<file path="config.mk">
export PLATFORM = ihp-sg13g2
export DESIGN_NAME = register_file
export DESIGN_NICKNAME = d
export VERILOG_FILES = /design/src/rtl/register_file.sv
export SDC_FILE = /design/constraint.sdc
export NUM_CORES = 1
export LEC_CHECK = 0
export BUFFER_PORTS_ARGS = -buffer_cell sg13g2_buf_4
export CAP_MARGIN = 20
export CORE_MARGIN = 24
export CORE_UTILIZATION = 50
export DETAILED_ROUTE_END_ITERATION = 7
export PLACE_DENSITY = 0.8
export SETUP_SLACK_MARGIN = 0.2
export SYNTH_ARGS = -nofsm -noshare
export SYNTH_HDL_FRONTEND = slang
export SYNTH_SLANG_ARGS = --single-unit
</file>
<file path="constraint.sdc">
create_clock -name clk -period 4.96 [get_ports clk]
set_input_delay 0.496 -clock clk [delete_from_list [all_inputs] [get_ports clk]]
set_output_delay 0.496 -clock clk [all_outputs]
set_load 0.01 [all_outputs]
</file>
<file path="src/rtl/register_file.sv">
// Multi-entry register file for the 8085 datapath: two combinational byte read
// ports, one synchronous byte write port and a 16-bit register-pair port.
module register_file #(
   parameter int DATASIZE = 8,
   parameter int ADDRSIZE = 3
) (
   input  logic                    clk,
   input  logic                    rst,
   input  logic                    wr_enb,
   input  logic [ADDRSIZE-1:0]     wr_addr,
   input  logic [DATASIZE-1:0]     wr_data,
   input  logic [ADDRSIZE-1:0]     rd_addr_a,
   output logic [DATASIZE-1:0]     rd_data_a,
   input  logic [ADDRSIZE-1:0]     rd_addr_b,
   output logic [DATASIZE-1:0]     rd_data_b,
   input  logic [ADDRSIZE-2:0]     pair_sel,
   input  logic [1:0]              pair_op,
   input  logic [2*DATASIZE-1:0]   pair_in,
   output logic [2*DATASIZE-1:0]   pair_out,
   output logic                    pair_wrap
);

   localparam int REGCOUNT = 2 ** ADDRSIZE;
   localparam int PW       = 2 * DATASIZE;
   localparam logic [PW-1:0] PAIR_ONE = {{(PW-1){1'b0}}, 1'b1};

   logic [DATASIZE-1:0] r_regs [REGCOUNT];
   logic                r_wrap;

   logic [ADDRSIZE-1:0] w_hi_idx;
   logic [ADDRSIZE-1:0] w_lo_idx;
   logic [PW-1:0]       w_pair_cur;
   logic [PW-1:0]       w_pair_next;
   logic                w_pair_active;
   logic                w_wr_in_pair;
   logic                w_wr_allowed;
   logic                w_wrap_next;

   // Even index holds the high half of a pair, odd index the low half.
   assign w_hi_idx      = {pair_sel, 1'b0};
   assign w_lo_idx      = {pair_sel, 1'b1};
   assign w_pair_cur    = {r_regs[w_hi_idx], r_regs[w_lo_idx]};
   assign w_pair_active = (pair_op != 2'b00);
   assign w_wr_in_pair  = (wr_addr[ADDRSIZE-1:1] == pair_sel);
   assign w_wr_allowed  = wr_enb & ~(w_pair_active & w_wr_in_pair);

   // Next pair value for the requested pair operation.
   always_comb begin
      w_pair_next = w_pair_cur;
      case (pair_op)
         2'b01:   w_pair_next = w_pair_cur + PAIR_ONE;
         2'b10:   w_pair_next = w_pair_cur - PAIR_ONE;
         2'b11:   w_pair_next = pair_in;
         default: w_pair_next = w_pair_cur;
      endcase
   end

   // Wrap detection: increment from all-ones or decrement from zero.
   always_comb begin
      w_wrap_next = 1'b0;
      case (pair_op)
         2'b01:   w_wrap_next = &w_pair_cur;
         2'b10:   w_wrap_next = ~|w_pair_cur;
         default: w_wrap_next = 1'b0;
      endcase
   end

   // Register storage; a colliding byte write is masked so the pair op owns both halves.
   always_ff @(posedge clk or negedge rst) begin
      if (!rst) begin
         for (int i = 0; i < REGCOUNT; i++) begin
            r_regs[i] <= {DATASIZE{1'b0}};
         end
      end else begin
         if (w_wr_allowed) begin
            r_regs[wr_addr] <= wr_data;
         end
         if (w_pair_active) begin
            r_regs[w_hi_idx] <= w_pair_next[PW-1:DATASIZE];
            r_regs[w_lo_idx] <= w_pair_next[DATASIZE-1:0];
         end
      end
   end

   // Wrap flag is refreshed on every edge, so it lasts exactly one cycle.
   always_ff @(posedge clk or negedge rst) begin
      if (!rst) begin
         r_wrap <= 1'b0;
      end else begin
         r_wrap <= w_wrap_next;
      end
   end

   assign rd_data_a = r_regs[rd_addr_a];
   assign rd_data_b = r_regs[rd_addr_b];
   assign pair_out  = w_pair_cur;
   assign pair_wrap = r_wrap;

endmodule

</file>
* After elaboration in Yosys (flattened, before gate mapping)
Index checks and enable logic that the tools add are counted.
** Cells by class
- Add/subtract/negate cells :: 2
- Order comparisons :: 8
- Eq/ne operators :: 4
- Mux-type cells :: 25
- Bitwise gates (word level) :: 8
- Reduce and logical (&&, ||, !) cells :: 7
** Operator list (count)
- $bwmux W64 :: 3
- $mux W64 :: 2
- $bmux W8 S3 :: 4
- $mux W8 :: 11
- $demux W8 S3 :: 3
- $pmux W16 S3 :: 1
- $ge A4 B4 Y1 const B :: 5
- $not A3 Y4 :: 5
- $add A16 B1 Y16 const B :: 1
- $reduce_and A16 Y1 :: 1
- $reduce_or A16 Y1 :: 1
- $sub A16 B1 Y16 const B :: 1
- $lt A4 B1 Y1 const B :: 3
- $eq A2 B2 Y1 const B :: 2
- $logic_and A1 B1 Y1 :: 3
- $and A1 B1 Y1 :: 2
- $eq A2 B1 Y1 const B :: 1
- $eq A2 B2 Y1 :: 1
- $pmux W1 S2 :: 1
- $reduce_bool A2 Y1 :: 1
- $logic_not A1 Y1 :: 1
- $not A1 Y1 :: 1
** Storage, ports and cells
- Flip-flop bits (word level) :: 65
- Bits of input ports :: 40
- Logic and storage cells :: 63

* Longest topological paths before layout
Gate-level depths: netlist of the first run.
- Word-level depth :: 10
- Mapped depth :: 13
- Depth with buffers taken out :: 8

* Least setup slack after synthesis of the first run
OpenSTA, ideal clock, no wires.
- Path kind :: input port to flip-flop
- Start :: input port pair_sel[1]
- End :: register r_regs[15] (netlist bit)
- Data arrival time :: 1959 ps
- Path slack :: 2880 ps
- Stages :: 12
- Path through :: buf_16 -> buf_16 -> mux4_1 -> buf_8 -> or4_1 -> buf_4 -> nor3_2 -> and2_1 -> o21ai_1 -> xor2_1 -> a221oi_1 -> mux2_1
** Between the ends
- Longest elaborated chain between the ends :: 9
- Elaborated cells on any way between the ends :: 29
- Those cells by class :: 2 x add/sub; 4 x order compare; 1 x eq/ne; 15 x mux; 5 x bitwise; 2 x reduce/logical
** RTL lines
- start: declaration :: RTL line 16 : input logic [ADDRSIZE-2:0] pair_sel,
- $not A3 Y4 (not written as such) (*) :: RTL line 42 : assign w_pair_cur = {r_regs[w_hi_idx], r_regs[w_lo_idx]};
- $bmux W8 S3 (*) :: RTL line 42
- $mux W8 (not written as such) (*) (2 in series) :: RTL line 42
- net pair_out[4] :: RTL line 19 : output logic [2*DATASIZE-1:0] pair_out,
- $sub A16 B1 Y16 / $add A16 B1 Y16 (equally long branches) :: RTL line 52, 51
- $pmux W16 S3 (*) :: RTL line 50 : case (pair_op)
- $bwmux W64 :: RTL line 79 : r_regs[w_hi_idx] <= w_pair_next[PW-1:DATASIZE];
- $bwmux W64 (*) :: RTL line 80 : r_regs[w_lo_idx] <= w_pair_next[DATASIZE-1:0];
- $mux W64 (*) :: RTL line 78 : if (w_pair_active) begin
- end signal: indexed assignment :: RTL line 76 : r_regs[wr_addr] <= wr_data;
- end signal: indexed assignment :: RTL line 79
- end signal: indexed assignment :: RTL line 80
- end: declaration :: RTL line 27 : logic [DATASIZE-1:0] r_regs [REGCOUNT];
The timed path passes the listed nets; every way through them passes the cells marked *. The select of a mux whose other input is x is not followed.

* Worst setup path after layout of the first run
- Start :: input port pair_sel[1]
- End :: register r_regs[27] (netlist bit)
** Between the ends
- Longest elaborated chain between the ends :: 9
- Elaborated cells on any way between the ends :: 29
- Those cells by class :: 2 x add/sub; 4 x order compare; 1 x eq/ne; 15 x mux; 5 x bitwise; 2 x reduce/logical
** RTL lines (RTL line)
- $not A3 Y4, on equally long branches :: 42, 80, 79
- $bmux W8 S3 :: 42
- $mux W8 (not written as such) (2 in series) :: 42
- $sub A16 B1 Y16 / $add A16 B1 Y16 (equally long branches) :: 52, 51
- $pmux W16 S3 :: 50
- $bwmux W64 :: 79
- $bwmux W64 :: 80
- $mux W64 (*) :: 78
Every way passes the cells marked *; elsewhere a longest branch is shown, timed or not. The select of a mux whose other input is x is not followed.

==> impl_metrics.csv, run 1 <==
group,metric,value,unit
floorplan,initial_utilization,51.5,%
synth,netlist.area_leader.share,29.1,%
layout,antennaDiodeCount,0,
detailed_routing,firstDrtPassIters,5,
sta,setup_viol,0,
floorplan,die_h,196,um
clock_tree,path_clk_slew,0.03,ns
worst_setup_path,crit_arrival,3.03,ns
worst_setup_path,worstPathMaxFanout,8,
sta,final_max_slew_viol_count,0,
worst_setup_path,path_class,"input pin to register",
detailed_routing,wl_metal2,12400,um
layout,drive_gt1_share,13.9,%
detailed_routing,avgRoutedWirePerCell,37.4,um
sta,grt_setup_unrepaired,"false",
sta,finalHoldViolations,0,
sta,period_share,58.1,%
detailed_routing,avgViaCountPerCell,7.72,
synth,ys_types,41,
placement,port_buffers,72,
synth,synth_nets,680,
clock_tree,worstSkewPairLatency,0.30,ns
synth,netlist.top_cell.by_area,"dfrbpq_1",
clock_tree,post-cts-setup-buffers,0,
synth,synth_area,10900,um^2
min_path,hold_path_class,"input pin to asynchronous set/reset pin",
sta,max_slew_margin,69.2,%
synth,yosys_register_bits,65,
worst_setup_path,worstSetupStartpointType,"input pin",
flow_run,drv_cap,0,
clock_tree,cts_max_level,4,
synth,synthFlopType,"dfrbpq_1",
detailed_routing,antenna_left,0,
global_route,grt_pass1_wl,41200,um
run_status,violations,"max-fanout violations",
floorplan,num_io_pins,73,
clock_tree,cts.repair.resized,0,
floorplan,n_tap_cell,0,
sta,finalClockSkew,0.0138,ns
synth,synthCells,640,
clock_tree,clock-sinks,65,
global_route,grt_pass1_vias,5478,
floorplan,rows,38,
clock_tree,numCtsBuffers,17,
placement,place_congestion,0.550,
global_route,track_usage,9.41,%
layout,fill_cells,1076,
layout,syn_to_final_growth,12.3,%
floorplan,dieWidth,196,um
clock_tree,tritoncts,"built",
detailed_routing,wl_metal3,13100,um
power_and_ir_drop,power.leakage,0.656,uW
floorplan,fp.coreArea,21200,um^2
layout,final_common_cell,"mux2_1",
sta,hold-worst-slack,0.386,ns
worst_setup_path,crit_required,5.11,ns
detailed_routing,drt_iter0_markers,435,
clock_tree,clock_path_buffers,2,
synth,yosys_warnings,1,
clock_tree,cts_hold_buf,0,
sta,tns,0,ns
global_route,antenna_found_initial,0,
layout,final_cell_mix,"mux2_1 (95), nor2_1 (88), a21oi_1 (72), buf_4 (72), dfrbpq_1 (65)",
power_and_ir_drop,ir_worst_vdd,1.29,mV
synth,postSynthAreaPerCell,17.1,um^2
placement,dp_hpwl,20700,um
sta,tightestPinTransition,0.772,ns
global_route,grt_max_degree,17,
sta,fmax,347,MHz
sta,post-route-min-period,2.88,ns
layout,final_net_count,753,
run_status,status,"complete, but fails checks",
detailed_routing,wirelength,27100,um
detailed_routing,dr_wl_metal4,1610,um
global_route,overflow,0,
sta,fanout_violations,1,
clock_tree,cts-root-buf,"buf_8",
worst_setup_path,worstSetupEndpointType,"register",
detailed_routing,route.detailed.drc,0,
detailed_routing,vias,5603,
power_and_ir_drop,power_density,200,nW/um^2
floorplan,dieArea,38400,um^2
synth,synthTopCellsByArea,"dfrbpq_1 (29%), mux4_1 (17%), mux2_1 (16%), a21oi_1 (6.0%), nor2_1 (5.8%)",
synth,yosysSeqAreaShare,29.1,%
[per-layer routing]
layer	global-route usage [%]	share of wire, %	vias up
Metal5	0	0.17	-
Metal1	-	-	2586
Metal2	21.9	46	2715
Metal4	0.458	5.9	9
Metal3	16.0	48	293
[critical path, cell delays in order]
cell      delay [ns]
buf_4           0.09
buf_1           0.19
buf_1           0.38
mux4_1          0.31
nand4_1         0.18
or2_1           0.16
nand3_1         0.09
buf_1           0.17
buf_1           0.18
nand2_1         0.09
mux2_1          0.14
a221oi_1        0.38
a21oi_1         0.18
[synth_stat cells, types with 8 or more instances]
library cell   n
buf_4         12
buf_1         49
nor2_1        88
nand2b_1       8
or2_1         10
o21ai_1       25
a221oi_1       9
nand2_1       26
dfrbpq_1      65
mux4_1        48
and2_1        11
a21oi_1       72
nand3_1       19
inv_1         14
mux2_1        95
[cells by family after synthesis]
kind of cell,synth area share [%]
and+or+nand+nor,16.6
muxes,32.8
AOI/OAI and AO/OA,10.6
buffers and inverters,9.82
DFF,29.1
xor gates and xnor gates,1.06
[through the flow]
stage	std cells	utilization [%]	setup slack (ns)	instance area (um^2)	power (uW)
after global routing	726	57.8	1.94	12300	2560
after CTS	726	57.8	2.16	12300	2450
after floorplan	640	-	2.88	10900	1510
after global placement	694	53.9	2.03	11400	1710
after detailed placement	694	53.9	1.88	11400	1750
final	726	57.8	2.08	12300	2460
[path summary, 6_finish.rpt]
path	from	end	slack, ns	cells past startpoint
setup / recovery	pair_sel[1]	r_regs[27]	2.08	13
hold / removal	rst	r_regs[30]	0.39	1
setup reg to reg	r_regs[34]	r_regs[27]	2.62	10
hold reg to reg	r_regs[61]	r_regs[61]	0.45	3
max in group asynchronous	rst	r_regs[9]	3.40	6
min in group clk	r_regs[61]	r_regs[61]	0.45	3
[power by group]
group          internal, uW  switching (uW)
clock                   491             202
sequential              875             111
combinational           390             390
[flip-flops by register name (all words and copies together), names as in the netlist]
signal     cells
r_regs        64
pair_wrap      1
[final cells by class]
cell class | count | area (um^2) | area share (%)
clock buffers | 17 | 749 | 6.10
clock inverters | 15 | 81.6 | 0.665
inverters | 15 | 83.5 | 0.680
multi-input cells | 479 | 6680 | 54.4
flip-flops and latches | 65 | 3180 | 25.9
repair buffers | 135 | 1500 | 12.2
Power figures use the tool's default switching activity.
==> inputs of run 2 (changes only) <==
--- a/config.mk
+++ b/config.mk
@@ -5,12 +5,13 @@
 export SDC_FILE = /design/constraint.sdc
 export NUM_CORES = 1
 export LEC_CHECK = 0
+export ABC_AREA = 1
 export BUFFER_PORTS_ARGS = -buffer_cell sg13g2_buf_4
 export CAP_MARGIN = 20
 export CORE_MARGIN = 24
 export CORE_UTILIZATION = 50
 export DETAILED_ROUTE_END_ITERATION = 7
-export PLACE_DENSITY = 0.8
+export PLACE_DENSITY = 0.83
 export SETUP_SLACK_MARGIN = 0.2
 export SYNTH_ARGS = -nofsm -noshare
 export SYNTH_HDL_FRONTEND = slang
==> constraint.sdc (replaced) <==
create_clock -name clk -period 2.35 [get_ports clk]
set_input_delay 0.235 -clock clk [delete_from_list [all_inputs] [get_ports clk]]
set_output_delay 0.235 -clock clk [all_outputs]
set_load 0.01 [all_outputs]
==> run 2 against run 1 <==
Against the previous run: the run still ends with max-fanout violations unresolved; final cell count up 37%; via count up 18%; critical path depth up 9; combinational power up 49%; worst hold slack worse by 0.23 ns; non-clock buffer count up 9; synthesized area down 8.1%; clock-buffer cell count unchanged; critical endpoint is now r_regs[12]; largest power group unchanged.
==> impl_metrics.csv, run 2 <==
group,metric,value,unit
synth,synthCells,880,
layout,final_core_util,61.7,%
worst_setup_path,crit_arrival,2.14,ns
layout,syn_to_final_growth,18.2,%
detailed_routing,wirelength,27900,um
layout,design_area,11900,um^2
power_and_ir_drop,power.leakage,0.537,uW
detailed_routing,firstDrtPassIters,5,
worst_setup_path,worst_path_max_delay_cell,"buf_1",
detailed_routing,antenna_left,0,
placement,dp_hpwl,22100,um
worst_setup_path,crit_required,2.52,ns
run_status,status,"complete, but fails checks",
synth,yosys_warnings,1,
sta,fmax,508,MHz
synth,yosysMostFrequentCell,"nand2_1",
sta,grt_setup_unrepaired,"false",
floorplan,n_tap_cell,0,
detailed_routing,avgViaCountPerCell,6.62,
floorplan,rows,36,
synth,synthTopCellsByArea,"dfrbpq_1 (32%), nand2_1 (20%), a22oi_1 (7.4%), o21ai_1 (6.6%), nand3_1 (5.5%)",
clock_tree,cts-root-buf,"buf_8",
placement,place_congestion,0.541,
layout,final_common_cell,"nand2_1",
floorplan,initial_utilization,52.2,%
detailed_routing,drt_iter0_markers,685,
floorplan,fp.coreArea,19300,um^2
global_route,grt_util_metal4,0.258,%
worst_setup_path,worstSetupStartpointType,"input pin",
synth,yosys_register_bits,65,
global_route,grt_pass1_wl,41900,um
sta,finalClockSkew,0.00729,ns
sta,fanout_violations,1,
global_route,grt_util_metal3,17.3,%
global_route,grt_max_degree,17,
clock_tree,post-cts-setup-buffers,0,
floorplan,dieArea,36000,um^2
global_route,overflow,0,
layout,multiInputGateArea,5820,um^2
worst_setup_path,reg2reg_to,"r_regs[12]",
layout,fill_cells,1056,
worst_setup_path,worstPathMaxFanout,8,
synth,postSynthAreaPerCell,11.4,um^2
sta,setup_viol,0,
clock_tree,numCtsBuffers,17,
layout,regArea,3180,um^2
sta,max_slew_margin,80.5,%
sta,tightestPinTransition,0.488,ns
worst_setup_path,worstSetupEndpointType,"register",
global_route,grt_use_metal2,24.2,%
worst_setup_path,path_cells,"buf_4, buf_1, nor2_2, buf_1, nand2_1, nand2_1, nor2_1, nand2_1, nand2_1, nor2_1, nand3_1, nand2_2, nand2_1, nand2_2, nand2_1, nand2_2, a22oi_1, xnor2_1, nand2_1, o21ai_1, nand2_1, nand2_1",
floorplan,dieWidth,190,um
clock_tree,tritoncts,"built",
global_route,antenna_found_initial,0,
placement,placed_area,11100,um^2
placement,port_buffers,72,
worst_setup_path,rr_worst_depth,18,
sta,tns,0,ns
synth,netlist.top_cell.by_area,"dfrbpq_1",
layout,antennaDiodeCount,0,
synth,synth_nets,920,
layout,drive_gt1_share,12.3,%
detailed_routing,avgRoutedWirePerCell,28.0,um
synth,synthFlopType,"dfrbpq_1",
synth,synth_area,10100,um^2
clock_tree,cts.repair.resized,0,
clock_tree,cts_hold_buf,0,
sta,period_share,83.8,%
sta,final_max_slew_viol_count,0,
worst_setup_path,r2r_slack,0.43,ns
sta,finalHoldViolations,0,
worst_setup_path,max_stage_delay,0.21,ns
layout,final_cell_mix,"nand2_1 (283), inv_1 (92), o21ai_1 (73)",
clock_tree,clock_path_buffers,2,
floorplan,num_io_pins,73,
global_route,track_usage,10.3,%
flow_run,drv_cap,0,
power_and_ir_drop,power_density,392,nW/um^2
layout,final_net_count,1023,
floorplan,die_h,190,um
layout,largest_reg_flops,64,
clock_tree,clock-sinks,65,
synth,netlist.area_leader.share,31.7,%
clock_tree,worstSkewPairLatency,0.30,ns
sta,post-route-min-period,1.97,ns
synth,ys_types,29,
worst_setup_path,path_class,"input pin to register",
power_and_ir_drop,ir_worst_vdd,11.4,mV
clock_tree,cts_max_level,4,
synth,yosysSeqAreaShare,31.7,%
worst_setup_path,cpMostUsedCell,"nand2_1",
synth,synth_commonest_cells,"nand2_1 (283), inv_1 (77), o21ai_1 (73), a22oi_1 (69), dfrbpq_1 (65)",
clock_tree,path_clk_slew,0.03,ns
global_route,busiest_layer,"Metal2",
min_path,hold_path_class,"input pin to asynchronous set/reset pin",
run_status,violations,"max-fanout violations",
detailed_routing,vias,6596,
worst_setup_path,r2r-start,"r_regs[17]",
sta,hold-worst-slack,0.157,ns
layout,top_register,"r_regs",
global_route,grt_pass1_vias,6040,
detailed_routing,route.detailed.drc,0,
## run 2: area by class of cell
class | instances | area share (%)
multi-input combinational | 672 | 49.0
sequential | 65 | 26.8
timing repair buffer | 144 | 13.2
clock buffer | 17 | 6.30
inverter | 83 | 3.98
clock inverter | 15 | 0.687
## run 2: stage by stage
stage,total power [uW],cells,worst slack [ns]
after floorplan,2690,880,0.611
after global placement,3150,964,0.242
after detailed placement,3160,964,0.201
after CTS,4640,996,0.433
after global routing,4850,996,0.229
final,4660,996,0.381
## run 2: worst max-delay path, delay by kind of cell
| kind | cells | cell delay [ns] |
|---|---|---|
| AOI/OAI and AO/OA | 2 | 0.19 |
| xor gates and xnor gates | 1 | 0.10 |
| buffers and inverters | 3 | 0.40 |
| and+or+nand+nor | 16 | 1.22 |
## run 2: logic make-up (layout without fill, tap and decap cells)
family / count (synthesis) / after routing / share of synthesized area [%]
DFF: 65 / 65 / 31.7
and+or+nand+nor: 454 / 454 / 36.0
buffers and inverters: 143 / 259 / 10.4
AOI/OAI and AO/OA: 202 / 202 / 19.6
xor gates and xnor gates: 16 / 16 / 2.31
## run 2: routing by layer
metal   up-vias  routed length, um
Metal1     3158                  -
Metal2     3048              12200
Metal3      375              13400
Metal4       15               2230
Metal5        -                 84
## run 2: worst max-delay path by stage
stage                           start         end  slack (ns)  depth (start not counted)
final                     pair_sel[0]  r_regs[12]        0.38                         22
after CTS                   r_regs[1]   r_regs[9]        0.43                         18
after global routing      pair_sel[0]  r_regs[12]        0.23                         22
after detailed placement  pair_sel[0]  r_regs[60]        0.20                         22
after floorplan           pair_sel[0]  r_regs[15]        0.61                         22
after global placement    pair_sel[0]  r_regs[60]        0.24                         22
## run 2: where the power goes
| part | switching [uW] | internal (uW) |
|---|---|---|
| clock | 436 | 1040 |
| sequential | 188 | 1840 |
| combinational | 692 | 468 |
